**src/rtl/ssd1331_spi_receiver.sv**
```systemverilog
// SSD1331 SPI responder: oversampled byte receiver, command decoder and pixel write port.
// Optional SSD1331_COLOR16_EN selects 65k-colour (two bytes per pixel), else 256-colour.
`timescale 1ns/1ps
module ssd1331_spi_receiver #(
    parameter int NUM_COL = 96,
    parameter int NUM_ROW = 64,
    parameter int CW = $clog2(NUM_COL),
    parameter int RW = $clog2(NUM_ROW),
`ifdef SSD1331_COLOR16_EN
    parameter int PW = 16
`else
    parameter int PW = 8
`endif
) (
    input  logic          i_CLK,
    input  logic          i_RST,
    input  logic          i_CS,
    input  logic          i_SCK,
    input  logic          i_MOSI,
    input  logic          i_DC,
    input  logic          i_RES,
    output logic          o_BYTE_VALID,
    output logic [7:0]    o_BYTE,
    output logic          o_BYTE_IS_DATA,
    output logic          o_PIX_WE,
    output logic [CW-1:0] o_PIX_COL,
    output logic [RW-1:0] o_PIX_ROW,
    output logic [PW-1:0] o_PIX_DATA,
    output logic          o_FRAME_DONE,
    output logic          o_DISPLAY_ON,
    output logic          o_CMD_ERR
);

    typedef enum logic {S_OPCODE, S_ARGS} state_t;

    logic [1:0] cs_sy, sck_sy, mosi_sy, dc_sy, res_sy;
    logic       cs_d, sck_d;
    logic       cs_s, sck_s, mosi_s, dc_s, clr;
    logic       bit_ok;

    assign cs_s   = cs_sy[1];
    assign sck_s  = sck_sy[1];
    assign mosi_s = mosi_sy[1];
    assign dc_s   = dc_sy[1];
    assign clr    = ~res_sy[1];
    // A CS rise landing with the final SCK rise still completes the byte
    assign bit_ok = sck_s & ~sck_d & (~cs_s | ~cs_d);

    always_ff @(posedge i_CLK or posedge i_RST) begin
        if (i_RST) begin
            cs_sy   <= 2'b11;
            sck_sy  <= 2'b00;
            mosi_sy <= 2'b00;
            dc_sy   <= 2'b00;
            res_sy  <= 2'b11;
            cs_d    <= 1'b1;
            sck_d   <= 1'b0;
        end else begin
            cs_sy   <= {cs_sy[0], i_CS};
            sck_sy  <= {sck_sy[0], i_SCK};
            mosi_sy <= {mosi_sy[0], i_MOSI};
            dc_sy   <= {dc_sy[0], i_DC};
            res_sy  <= {res_sy[0], i_RES};
            cs_d    <= cs_s;
            sck_d   <= sck_s;
        end
    end

    logic [7:0] shreg;
    logic [2:0] bit_cnt;

    always_ff @(posedge i_CLK or posedge i_RST) begin
        if (i_RST) begin
            shreg <= '0; bit_cnt <= '0; o_BYTE_VALID <= 1'b0;
            o_BYTE <= '0; o_BYTE_IS_DATA <= 1'b0;
        end else if (clr) begin
            shreg <= '0; bit_cnt <= '0; o_BYTE_VALID <= 1'b0;
            o_BYTE <= '0; o_BYTE_IS_DATA <= 1'b0;
        end else begin
            o_BYTE_VALID <= 1'b0;
            if (bit_ok) begin
                shreg   <= {shreg[6:0], mosi_s};
                bit_cnt <= bit_cnt + 3'd1;
                if (bit_cnt == 3'd7) begin
                    o_BYTE_VALID   <= 1'b1;
                    o_BYTE         <= {shreg[6:0], mosi_s};
                    o_BYTE_IS_DATA <= dc_s;
                end
            end else if (cs_s) begin
                bit_cnt <= '0;
            end
        end
    end

    // [4] flags an unknown opcode, [3:0] is the argument count
    function automatic logic [4:0] arg_info(input logic [7:0] b);
        case (b) inside
            8'h15, 8'h75: return 5'd2;
            8'h21:        return 5'd7;
            8'h22:        return 5'd10;
            8'h23:        return 5'd6;
            8'h25:        return 5'd4;
            8'h26, [8'h81:8'h83], 8'h87, [8'h8A:8'h8C], [8'hA0:8'hA2],
            8'hA8, 8'hAD, 8'hB0, 8'hB1, 8'hB3, 8'hBB, 8'hBE:
                          return 5'd1;
            8'h2E, 8'h2F, [8'hA4:8'hA7], 8'hAE, 8'hAF, 8'hE3:
                          return 5'd0;
            default:      return 5'h10;
        endcase
    endfunction

    function automatic logic [CW-1:0] clamp_col(input logic [7:0] b);
        return (b > 8'(NUM_COL - 1)) ? CW'(NUM_COL - 1) : b[CW-1:0];
    endfunction

    function automatic logic [RW-1:0] clamp_row(input logic [7:0] b);
        return (b > 8'(NUM_ROW - 1)) ? RW'(NUM_ROW - 1) : b[RW-1:0];
    endfunction

    state_t     state, state_n;
    logic [3:0] cnt, cnt_n;
    logic [7:0] op, arg0, exec_op;
    logic       got0, exec, err, pix_byte;
    logic [4:0] info;

    always_comb begin
        state_n  = state;
        cnt_n    = cnt;
        exec     = 1'b0;
        err      = 1'b0;
        pix_byte = 1'b0;
        exec_op  = op;
        info     = arg_info(o_BYTE);
        if (o_BYTE_VALID) begin
            if (o_BYTE_IS_DATA) begin
                pix_byte = 1'b1;
                if (state == S_ARGS) begin
                    err     = 1'b1;
                    state_n = S_OPCODE;
                end
            end else if (state == S_OPCODE) begin
                exec_op = o_BYTE;
                cnt_n   = info[3:0];
                if (info[3:0] == 4'd0) begin
                    exec = ~info[4];
                    err  = info[4];
                end else begin
                    state_n = S_ARGS;
                end
            end else begin
                cnt_n = cnt - 4'd1;
                if (cnt == 4'd1) begin
                    exec    = 1'b1;
                    state_n = S_OPCODE;
                end
            end
        end
    end

    always_ff @(posedge i_CLK or posedge i_RST) begin
        if (i_RST) begin
            state <= S_OPCODE; cnt <= '0; op <= '0; arg0 <= '0; got0 <= 1'b0;
        end else if (clr) begin
            state <= S_OPCODE; cnt <= '0; op <= '0; arg0 <= '0; got0 <= 1'b0;
        end else begin
            state <= state_n;
            cnt   <= cnt_n;
            if (o_BYTE_VALID && !o_BYTE_IS_DATA) begin
                if (state == S_OPCODE) begin
                    op   <= o_BYTE;
                    got0 <= 1'b0;
                end else if (!got0) begin
                    arg0 <= o_BYTE;
                    got0 <= 1'b1;
                end
            end
        end
    end

    logic          pix_fire;
    logic [PW-1:0] pix_val;

`ifdef SSD1331_COLOR16_EN
    logic       hi_valid;
    logic [7:0] hi_byte;

    always_ff @(posedge i_CLK or posedge i_RST) begin
        if (i_RST) begin
            hi_valid <= 1'b0; hi_byte <= '0;
        end else if (clr) begin
            hi_valid <= 1'b0; hi_byte <= '0;
        end else if (o_BYTE_VALID) begin
            if (o_BYTE_IS_DATA && !hi_valid) begin
                hi_byte  <= o_BYTE;
                hi_valid <= 1'b1;
            end else begin
                hi_valid <= 1'b0;
            end
        end else if (cs_s && !cs_d) begin
            hi_valid <= 1'b0;
        end
    end

    assign pix_fire = pix_byte & hi_valid;
    assign pix_val  = {hi_byte, o_BYTE};
`else
    assign pix_fire = pix_byte;
    assign pix_val  = o_BYTE;
`endif

    logic [CW-1:0] col_start, col_end, col, c_lo, c_hi;
    logic [RW-1:0] row_start, row_end, row, r_lo, r_hi;

    always_comb begin
        c_lo = clamp_col(arg0);
        c_hi = clamp_col(o_BYTE);
        r_lo = clamp_row(arg0);
        r_hi = clamp_row(o_BYTE);
        if (c_hi < c_lo) c_hi = c_lo;
        if (r_hi < r_lo) r_hi = r_lo;
    end

    always_ff @(posedge i_CLK or posedge i_RST) begin
        if (i_RST) begin
            col_start <= '0; col_end <= CW'(NUM_COL - 1); col <= '0;
            row_start <= '0; row_end <= RW'(NUM_ROW - 1); row <= '0;
            o_PIX_WE <= 1'b0; o_PIX_COL <= '0; o_PIX_ROW <= '0; o_PIX_DATA <= '0;
            o_FRAME_DONE <= 1'b0; o_DISPLAY_ON <= 1'b0; o_CMD_ERR <= 1'b0;
        end else if (clr) begin
            col_start <= '0; col_end <= CW'(NUM_COL - 1); col <= '0;
            row_start <= '0; row_end <= RW'(NUM_ROW - 1); row <= '0;
            o_PIX_WE <= 1'b0; o_PIX_COL <= '0; o_PIX_ROW <= '0; o_PIX_DATA <= '0;
            o_FRAME_DONE <= 1'b0; o_DISPLAY_ON <= 1'b0; o_CMD_ERR <= 1'b0;
        end else begin
            o_PIX_WE     <= 1'b0;
            o_FRAME_DONE <= 1'b0;
            o_CMD_ERR    <= err;
            if (exec) begin
                if (exec_op == 8'h15) begin
                    col_start <= c_lo; col_end <= c_hi; col <= c_lo;
                end
                if (exec_op == 8'h75) begin
                    row_start <= r_lo; row_end <= r_hi; row <= r_lo;
                end
                if (exec_op == 8'hAF) o_DISPLAY_ON <= 1'b1;
                if (exec_op == 8'hAE) o_DISPLAY_ON <= 1'b0;
            end
            if (pix_fire) begin
                o_PIX_WE   <= 1'b1;
                o_PIX_COL  <= col;
                o_PIX_ROW  <= row;
                o_PIX_DATA <= pix_val;
                if (col == col_end) begin
                    col <= col_start;
                    if (row == row_end) begin
                        row          <= row_start;
                        o_FRAME_DONE <= 1'b1;
                    end else begin
                        row <= row + RW'(1);
                    end
                end else begin
                    col <= col + CW'(1);
                end
            end
        end
    end

endmodule

```
**config.mk**
```make
export PLATFORM = asap7
export DESIGN_NAME = ssd1331_spi_receiver
export DESIGN_NICKNAME = d
export VERILOG_FILES = /design/src/rtl/ssd1331_spi_receiver.sv
export SDC_FILE = /design/constraint.sdc
export NUM_CORES = 1
export LEC_CHECK = 0
export BUFFER_PORTS_ARGS = -buffer_cell BUFx2_ASAP7_75t_R
export CAP_MARGIN = 15
export CORE_ASPECT_RATIO = 0.75
export CORE_MARGIN = 1
export CORE_UTILIZATION = 63
export CORNER = TC
export CTS_BUF_LIST = BUFx8_ASAP7_75t_R
export CTS_CLUSTER_SIZE = 28
export DETAILED_ROUTE_END_ITERATION = 12
export GPL_TIMING_DRIVEN = 0
export PLACE_DENSITY = 0.81
export SLEW_MARGIN = 0
export SYNTH_ARGS = -nofsm -noshare
export SYNTH_HDL_FRONTEND = slang
export SYNTH_SLANG_ARGS = --single-unit
```
**constraint.sdc**
```tcl
# times in ps, capacitances in fF
create_clock -name i_CLK -period 600 [get_ports i_CLK]
set_input_delay 0 -clock i_CLK [delete_from_list [all_inputs] [get_ports i_CLK]]
set_output_delay 0 -clock i_CLK [all_outputs]
set_load 0.5 [all_outputs]
```
==> impl_results.md, run 1 <==
* Number of I/O pins at 42
* Synth-to-layout area growth at 17.6%
* Cell taking the most area after synthesis: DFFASRHQNx1
* Core Box Area at 157 um^2
* Synth cell count leaders: DFFASRHQNx1 (118), NAND2x1 (84), INVx1 (68), OA211x2 (57), AO21x1 (49)
* P_int at 0.000261 W
* Final hold vios at 0
* Max Buffers Root-to-Sink at 2
* Status: completed
* Startpoint Class: flip-flop
* Clk pwr share at 54.5%
* Dominant cell by count in the synthesized netlist: DFFASRHQNx1
* H-tree Lvls at 4
* Post-Route WL at 2200 um
* Die Wd at 16.6 um
* Highest clock rate at 2520 MHz
* Post-Place Setup Slack at 212 ps
* DPL Wire Length at 1590 um
* Crit path DAT at 440 ps
* Grt M3 use at 25.2%
* Adder-cell area share of the yosys netlist at 0.130%
* Number of global-route vias before repair at 6867
* RSZ-0062 raised after global routing: no
* Grt M2 use at 30.5%
* Worst slew pin tran at 148 ps
* Gpl congestion at 0.617
* Gate power share at 7.6%
* Ys Warns at 1
* WS Path Type: reg -> reg
* Period utilization at 66.0%
* Crit path max fanout at 8
* Minimum hold slack at 4.76 ps
* Cell variety after synth at 40
* Final worst slack at 204 ps
* Die height at 13.0 um
* Total Power at 0.000388 W
* Req. time, crit path at 643 ps
* ANT cells at 0
* Tmin final at 396 ps
* Clock-pin slew on the worst setup and hold paths at 17 ps
* Num CTS Buffers at 17
* Root Driver: BUFx8
* Crit. End Element: flip-flop
* GRT overflow at 0
* Layout filler cell count at 779
* Compound-gate portion of the synthesized area at 25.5%
* Detail Route Antenna Nets at 0
* Share of layout cells above drive strength 1 at 33.4%
* Via density at 7.60
* Post-synth top area share at 44.2%
* Final Net Count at 919
* TritonCTS clock tree: built
* Post-synth ARST share at 100%
* Flops & latches, synth at 118
* Global-route wire length before repair at 3500 um
* Iteration-0 DRC Markers at 220
* Skew-Pair Late Insertion Delay at 64 ps
* Post-synthesis xor/xnor area fraction at 3.17%
* Mapped cell area at 101 um^2
* Switching Power at 0.000126 W
* Via count at 7634
* Switching Fraction at 32.6%
* Row count at 40
* Post-cts sizing count at 0
* Mean routed wirelength per cell at 2.19 um
* Port bufs at 41
* First-pass iteration count of the detailed router at 4
* Max cap viols at 0
* GRT Total Usage at 12.7%
* M4 Track Usage GR at 4.51%
* Post-Syn Instances at 708
* Synth Flop Type: DFFASRHQNx1
* Reg power frac at 37.8%
* HP Class: in -> reg
* Max-slew headroom at the worst pin at 53.8%
* Setup violations, final at 0
* Number of remaining DRC errors at 0
* Synth Area per Inst at 0.143 um^2
* Register area share after synthesis at 44.2%
* Largest net degree at the start of global routing at 48
* Simple-Gate Fraction of Synth Area at 19.9%
* Largest family of logic cells by synthesized area: compound AO/OA/AOI/OAI gates
* Top post-synthesis cells by area: DFFASRHQNx1 (44%), NAND2x1 (7.3%), OA211x2 (6.6%)
* Cell Pwr Density at 3260 nW/um^2
* Global route hottest layer: M2
* Initial Utilization at 64.3%
* Maximum vdd ir drop at 0.00202 V
* CTS sink count at 118
* Final setup skew at 5.69 ps
* Die area at 216 um^2
* Final Max Slew Viols at 0
* Leakage power at 100 nW
-- per-layer routing --
layer	wire length [um]	vias up
M3	1080	614
M5	24	0
M1	-	2761
M6	0	0
M4	307	34
M7	0	-
M2	795	4225
-- area by class of cell --
class | count | area [um^2] | area share (%)
multi-input cells | 466 | 49.3 | 41.4
flip-flops and latches | 118 | 44.7 | 37.6
inverters | 71 | 3.24 | 2.72
tie cells | 118 | 5.16 | 4.34
repair buffers | 68 | 5.69 | 4.78
well taps | 80 | 2.33 | 1.96
plain buffers | 52 | 3.99 | 3.36
clock inverters | 15 | 1.68 | 1.41
clock buffers | 17 | 2.97 | 2.50
-- worst paths after layout --
kind	from	end	slack [ps]	cells after the start
max in group asynchronous	i_RST	res_sy[1]	462	7
min in group asynchronous	i_RST	row_end[5]	9	6
worst max register to register	o_BYTE_VALID	col[6]	204	7
worst max-delay path	o_BYTE_VALID	col[6]	204	7
worst min register to register	cs_sy[0]	cs_sy[1]	47	1
worst min-delay path	i_SCK	sck_sy[0]	5	5
-- registers in the layout (all words and copies together), names as in the netlist, 3 cells and up --
signal,cells
o_PIX_ROW,6
arg0,8
cnt,4
o_PIX_COL,7
row_start,6
o_BYTE,8
op,8
shreg,7
col_start,7
o_PIX_DATA,8
row_end,6
col_end,7
bit_cnt,3
col,7
row,6
-- critical path, cell delays in order, from the launching register on --
cell         delay, ps
DFFASRHQNx1         78
INVx2               30
AND3x1              39
OR5x1               67
AND2x2              31
OR4x2               59
NAND2x1             38
OA21x2              31
-- per-stage QoR --
stage / cell area [um^2] / instances / setup TNS (ps) / utilization, %
final: 119 / 1005 / 0 / 75.6
after global routing: 119 / 1005 / 0 / 75.6
after CTS: 119 / 1005 / 0 / 75.6
after detailed placement: 113 / 948 / 0 / 71.5
after global placement: 112 / 946 / -14.9 / 70.9
after floorplan: 106 / 825 / 0 / -
-- cell usage in the layout (no fill, tap or decap), drive strengths merged, types with 3 or more instances in the layout --
master,Yosys,layout
BUF,52,137
DFFASRHQN,118,118
TIEHI,1,118
NAND2,84,84
INV,71,84
OA211,57,57
AO21,49,49
OA21,30,30
NOR2,26,26
OAI21,24,24
AND3,23,23
AND2,22,22
OR3,22,22
AOI21,18,18
XOR2,18,18
OR4,14,14
AO32,12,12
OAI22,11,11
OR2,11,11
AND4,10,10
OR5,4,4
AOI211,4,4
AO221,4,4
NAND3,4,4
OA22,4,4
AO211,3,3
-- power by group through the flow --
stage	combinational, W	clock (W)	sequential, W
after floorplan	0.0000207	0	0.000150
after global placement	0.0000238	0	0.000150
after detailed placement	0.0000263	0	0.000150
after CTS	0.0000291	0.000212	0.000147
after global routing	0.0000315	0.000220	0.000147
final	0.0000296	0.000212	0.000147
-- kinds of logic after synthesis --
| logic type | count (synthesis) |
|---|---|
| AO/OA/AOI/OAI | 224 |
| XOR/XNOR | 20 |
| adder cells (fa/ha/maj) | 1 |
| buffers and inverters | 123 |
| flip-flops | 118 |
| other | 1 |
| AND/OR/NAND/NOR | 221 |
-- repair_timing --
action                    4_1_cts  5_1_grt
hold endpoints to repair       37        0
hold buffers                   25        0
setup buffers                   0        0
No activity file was read; power rests on OpenSTA's default activity.
==> run 2: changes to the inputs <==
Settings changed: CORE_UTILIZATION 63 to 57, PLACE_DENSITY 0.81 to 0.77.
Clock period 600 ps to 315 ps, I/O delays scaled along.
==> impl_results.md, run 2 (same netlist as run 1, synthesis figures left out) <==
* Status: finished with violations
* Failing checks: negative setup slack
* P_int at 0.000498 W
* First-pass iteration count of the detailed router at 4
* GRT Total Usage at 12.4%
* Largest net degree at the start of global routing at 57
* Final Net Count at 967
* Layout filler cell count at 893
* Maximum vdd ir drop at 0.00400 V
* Startpoint Class: flip-flop
* Initial Utilization at 58.2%
* Clk pwr share at 54.7%
* Switching Power at 0.000243 W
* Gate power share at 7.6%
* Share of layout cells above drive strength 1 at 39.4%
* Mean routed wirelength per cell at 2.23 um
* Number of global-route vias before repair at 7138
* Via count at 7981
* Die area at 235 um^2
* Core Util, Final at 72.8%
* Setup violations, final at 40
* Tmin final at 353 ps
* Via density at 7.55
* Leakage power at 121 nW
* Final worst slack at -37.9 ps
* Core Box Area at 174 um^2
* Port bufs at 41
* Area of the multi-input gates at 50.4 um^2
* Max cap viols at 0
* Highest clock rate at 2830 MHz
* Synth-to-layout area growth at 25.1%
* RSZ-0062 raised after global routing: yes
* Crit. End Element: flip-flop
* Iteration-0 DRC Markers at 175
* Post-Route WL at 2350 um
* Final Max Slew Viols at 0
* Die Wd at 17.4 um
* Post-Place Setup Slack at -61.1 ps
* Worst slew pin tran at 139 ps
* Global-route wire length before repair at 3690 um
* Skew-Pair Late Insertion Delay at 65 ps
* Gpl congestion at 0.590
* Max Buffers Root-to-Sink at 2
* HP Class: in -> reg
* Register area at 44.7 um^2
* Reg power frac at 37.7%
* Number of remaining DRC errors at 0
* Clock-pin slew on the worst setup and hold paths at 18 ps
* Commonest non-fill, non-tap cells in the layout: DFFASRHQNx1 (118), TIEHIx1 (118), BUFx2 (87)
* ANT cells at 0
* Root Driver: BUFx8
* Period utilization at 112%
* Final setup skew at 5.21 ps
* CTS sink count at 118
* GRT overflow at 0
* Number of I/O pins at 42
* Crit path DAT at 409 ps
* Max-slew headroom at the worst pin at 56.5%
* WS Path Type: reg -> reg
* Row count at 42
* Switching Fraction at 32.8%
* Cell Pwr Density at 5860 nW/um^2
* Final hold vios at 0
* Detail Route Antenna Nets at 0
* Req. time, crit path at 371 ps
* Num CTS Buffers at 17
* DPL Wire Length at 1620 um
* DP Cell Count at 952
* Crit path max fanout at 4
* Die height at 13.5 um
* TritonCTS clock tree: built
* H-tree Lvls at 4
* Final Non-Filler Cells at 1057
==> run 2: changes by cell type in the layout (fill, tap and decap cells not counted), sizes merged <==
cell and change:
CKINVDC -1, INV +1, BUF +48
==> run 2: final timing paths <==
| check | from | to | slack (ps) | depth (start not counted) |
|---|---|---|---|---|
| setup / recovery | o_BYTE_IS_DATA | col[6] | -38 | 9 |
| hold / removal | i_CS | cs_sy[0] | 4 | 5 |
| setup reg to reg | o_BYTE_IS_DATA | col[6] | -38 | 9 |
| hold reg to reg | res_sy[0] | res_sy[1] | 47 | 1 |
| max in group asynchronous | i_RST | col_end[4] | 200 | 6 |
| min in group asynchronous | i_RST | o_PIX_COL[0] | 11 | 6 |
==> run 2: cell type report <==
class | instances | share of cell area, %
tap | 84 | 1.93
timing repair buffer | 119 | 8.51
sequential | 118 | 35.3
inverter | 71 | 2.68
tie | 118 | 4.08
clock buffer | 17 | 2.35
multi-input combinational | 466 | 39.8
buffer | 49 | 4.15
clock inverter | 15 | 1.17
==> run 2: power by group through the flow <==
stage	logic, W	registers (W)	clock network (W)
final	0.0000562	0.000279	0.000406
after global routing	0.0000595	0.000279	0.000424
after CTS	0.0000549	0.000280	0.000408
after detailed placement	0.0000496	0.000286	0
after global placement	0.0000457	0.000286	0
after floorplan	0.0000394	0.000286	0
==> run 2: stage by stage <==
stage	total power, W	TNS, ps	cell area, um^2	hold WS [ps]
after detailed placement	0.000336	-1405	113	5.48
after global routing	0.000763	-1254	127	2.54
final	0.000741	-931	127	4.47
after global placement	0.000332	-1512	112	5.36
after CTS	0.000742	-1170	124	1.07
after floorplan	0.000325	-289	107	-10.4
==> run 2: what timing repair did <==
action                                  CTS  global route
hold endpoints to repair                 45             0
hold buffers                             24             0
endpoints found under the setup margin   47            54
cloned                                    2             0
setup buffers                            26            25
resized for setup                        50            32
pin swaps                                16            20
==> run 2: metal layers <==
layer	global-route usage [%]	vias up	wire [um]
M1	-	2857	-
M2	29.4	4462	852
M3	25.2	627	1180
M4	3.52	35	288
M5	2.37	0	27
M6	0	0	0
M7	0	-	0
==> run 2: critical path: stages, from the launching register on <==
cell,delay [ps]
DFFASRHQNx1,61
BUFx6f,24
BUFx6f,18
AND3x4,23
OR5x1,60
AND2x2,29
OR4x2,53
BUFx6f,26
OA211x2,31
OA21x2,19
==> run 3: changes to the inputs <==
Settings changed: ABC_AREA from default to 1, CORE_MARGIN 1 to 1.5.
==> impl_results.md, run 3 <==
* Status: finished with violations
* Failing checks: negative setup slack
* P_int at 0.000510 W
* Final worst slack at -30.7 ps
* TritonCTS clock tree: built
* Final Non-Filler Cells at 1104
* Crit path max fanout at 6
* Row count at 43
* Dominant cell by count in the synthesized netlist: DFFASRHQNx1
* Post-synth ARST share at 100%
* Final Max Slew Viols at 0
* GRT overflow at 0
* Crit. End Element: flip-flop
* CP max stage delay at 83 ps
* DP Cell Count at 996
* Mean routed wirelength per cell at 2.09 um
* CP Cell Sequence: INVx4 -> NOR2x2 -> BUFx3 -> NAND3x1 -> NAND2x1 -> NOR2x1 -> NAND2x1 -> NOR3x2 -> AO21x2 -> BUFx6f -> NOR2x1 -> AOI21x1
* ANT cells at 0
* Reg power frac at 36.1%
* Post-synth top area share at 42.0%
* Flops & latches, synth at 118
* CTS sink count at 118
* Startpoint Class: flip-flop
* Final hold vios at 0
* Initial Utilization at 58.2%
* Total Power at 0.000775 W
* Synth-to-layout area growth at 23.5%
* Num CTS Buffers at 17
* Iteration-0 DRC Markers at 131
* Global-route wire length before repair at 3640 um
* Post-Syn Instances at 750
* RSZ-0062 raised after global routing: yes
* Die Wd at 18.8 um
* Switching Power at 0.000265 W
* Synth Area per Inst at 0.142 um^2
* Clk pwr share at 54.9%
* Root Driver: BUFx8
* Core Box Area at 183 um^2
* Register area share after synthesis at 42.0%
* Synth cell count leaders: DFFASRHQNx1 (118), INVx1 (108), NOR2x1 (78), NAND2x1 (74), OAI21x1 (51)
* Via count at 7903
* Core Util, Final at 71.9%
* Final Net Count at 1012
* Post-Route WL at 2310 um
* Leakage power at 112 nW
* Register area at 44.7 um^2
* Layout filler cell count at 892
* Buf/Inv on CP at 3
* Cell Pwr Density at 5880 nW/um^2
* Max cap viols at 0
* Share of layout cells above drive strength 1 at 28.6%
* Synth Flop Type: DFFASRHQNx1
* Tmin final at 346 ps
* Period utilization at 110%
* Max-slew headroom at the worst pin at 71.3%
* HP Class: in -> reg
* Number of global-route vias before repair at 7198
* Cell Area, Placed at 119 um^2
* Die height at 14.8 um
* Gpl congestion at 0.574
* Cell area after layout at 132 um^2
* CP max stage cell: DFFASRHQNx1
* GRT Total Usage at 10.0%
* Final setup skew at 5.73 ps
* Detail Route Antenna Nets at 0
* DPL Wire Length at 1650 um
* Via density at 7.16
* Gate power share at 9.0%
* Post-Place Setup Slack at -53.0 ps
* First-pass iteration count of the detailed router at 4
* Skew-Pair Late Insertion Delay at 65 ps
* Maximum vdd ir drop at 0.00372 V
* Top post-synthesis cells by area: DFFASRHQNx1 (42%), NOR2x1 (6.4%), NAND2x1 (6.1%)
* Cell taking the most area after synthesis: DFFASRHQNx1
* Number of I/O pins at 42
* Switching Fraction at 34.2%
* Ys Warns at 1
* Max Buffers Root-to-Sink at 2
* WS Path Type: reg -> reg
* H-tree Lvls at 4
* Port bufs at 41
* Clock-pin slew on the worst setup and hold paths at 20 ps
* Area of the multi-input gates at 54.6 um^2
* Die area at 279 um^2
* Crit path max-delay family: simple AND/OR/NAND/NOR gates
* Crit path DAT at 392 ps
* Largest net degree at the start of global routing at 56
* Setup violations, final at 40
* Worst slew pin tran at 92.0 ps
* Number of remaining DRC errors at 0
* Cell variety after synth at 43
* Highest clock rate at 2890 MHz
* Commonest non-fill, non-tap cells in the layout: DFFASRHQNx1 (118), TIEHIx1 (118), INVx1 (107)
* Mapped cell area at 107 um^2
* Req. time, crit path at 361 ps
==> run 3: worst register-to-register path: cells and delay by family, from the launching register on <==
family          cells  stage delay, ps
simple gates        7             124
compound gates      2              52
buf+inv             3              70
flops               1              83
==> run 3: final timing paths <==
| check | start | endpoint | slack (ps) | depth (start not counted) |
|---|---|---|---|---|
| min in group asynchronous | i_RST | o_PIX_COL[2] | 9 | 6 |
| setup / recovery | o_BYTE_IS_DATA | col_end[3] | -31 | 12 |
| setup reg to reg | o_BYTE_IS_DATA | col_end[3] | -31 | 12 |
| hold reg to reg | dc_sy[0] | dc_sy[1] | 46 | 1 |
| hold / removal | i_RES | res_sy[0] | 2 | 5 |
| max in group asynchronous | i_RST | row_end[2] | 230 | 6 |
==> run 3: through the flow <==
stage | TNS, ps | hold WS (ps)
finish | -993 | 2.00
global route | -1403 | 0.681
CTS | -1059 | 0.607
detailed placement | -1720 | 5.50
global placement | -1538 | 5.41
floorplan | -487 | -10.4
==> run 3: layout make-up <==
| class | count | area share [%] |
|---|---|---|
| multi-input combinational | 482 | 41.5 |
| sequential | 118 | 34.0 |
| timing repair buffer | 118 | 7.97 |
| inverter | 117 | 4.24 |
| tie | 118 | 3.92 |
| buffer | 33 | 2.60 |
| clock buffer | 17 | 2.26 |
| tap | 86 | 1.90 |
| clock inverter | 15 | 1.63 |
==> run 3: repair_timing <==
action                                  in CTS  in global routing
setup buffers                               30                 16
hold buffers                                24                  0
hold endpoints to repair                   123                  0
cloned                                       3                  3
resized for setup                           23                  7
pin swaps                                   31                 27
endpoints found under the setup margin      43                 52
==> run 3: cell families after synthesis <==
logic type | after synthesis | synth area share, %
AOI/OAI and AO/OA | 206 | 23.1
xor gates and xnor gates | 18 | 2.71
buffers and inverters | 150 | 8.28
DFF | 118 | 42.0
other | 1 | 0.0410
and+or+nand+nor | 257 | 24.0
==> run 3: metal layers <==
metal	vias to the layer above	GRT usage, %	routed length, um	part of all wire, %
M5	0	1.97	34	1.5
M1	2873	-	-	-
M7	-	0	0	0
M2	4398	24.8	859	37
M3	581	19.8	1150	50
M4	51	2.51	257	11
M6	0	0	0	0
==> run 3: power by group through the flow <==
stage | Clock (W) | Combinational (W) | Sequential, W
final | 0.000425 | 0.0000698 | 0.000279
after global routing | 0.000442 | 0.0000738 | 0.000279
after CTS | 0.000427 | 0.0000654 | 0.000280
after detailed placement | 0 | 0.0000589 | 0.000286
after global placement | 0 | 0.0000543 | 0.000286
after floorplan | 0 | 0.0000479 | 0.000286
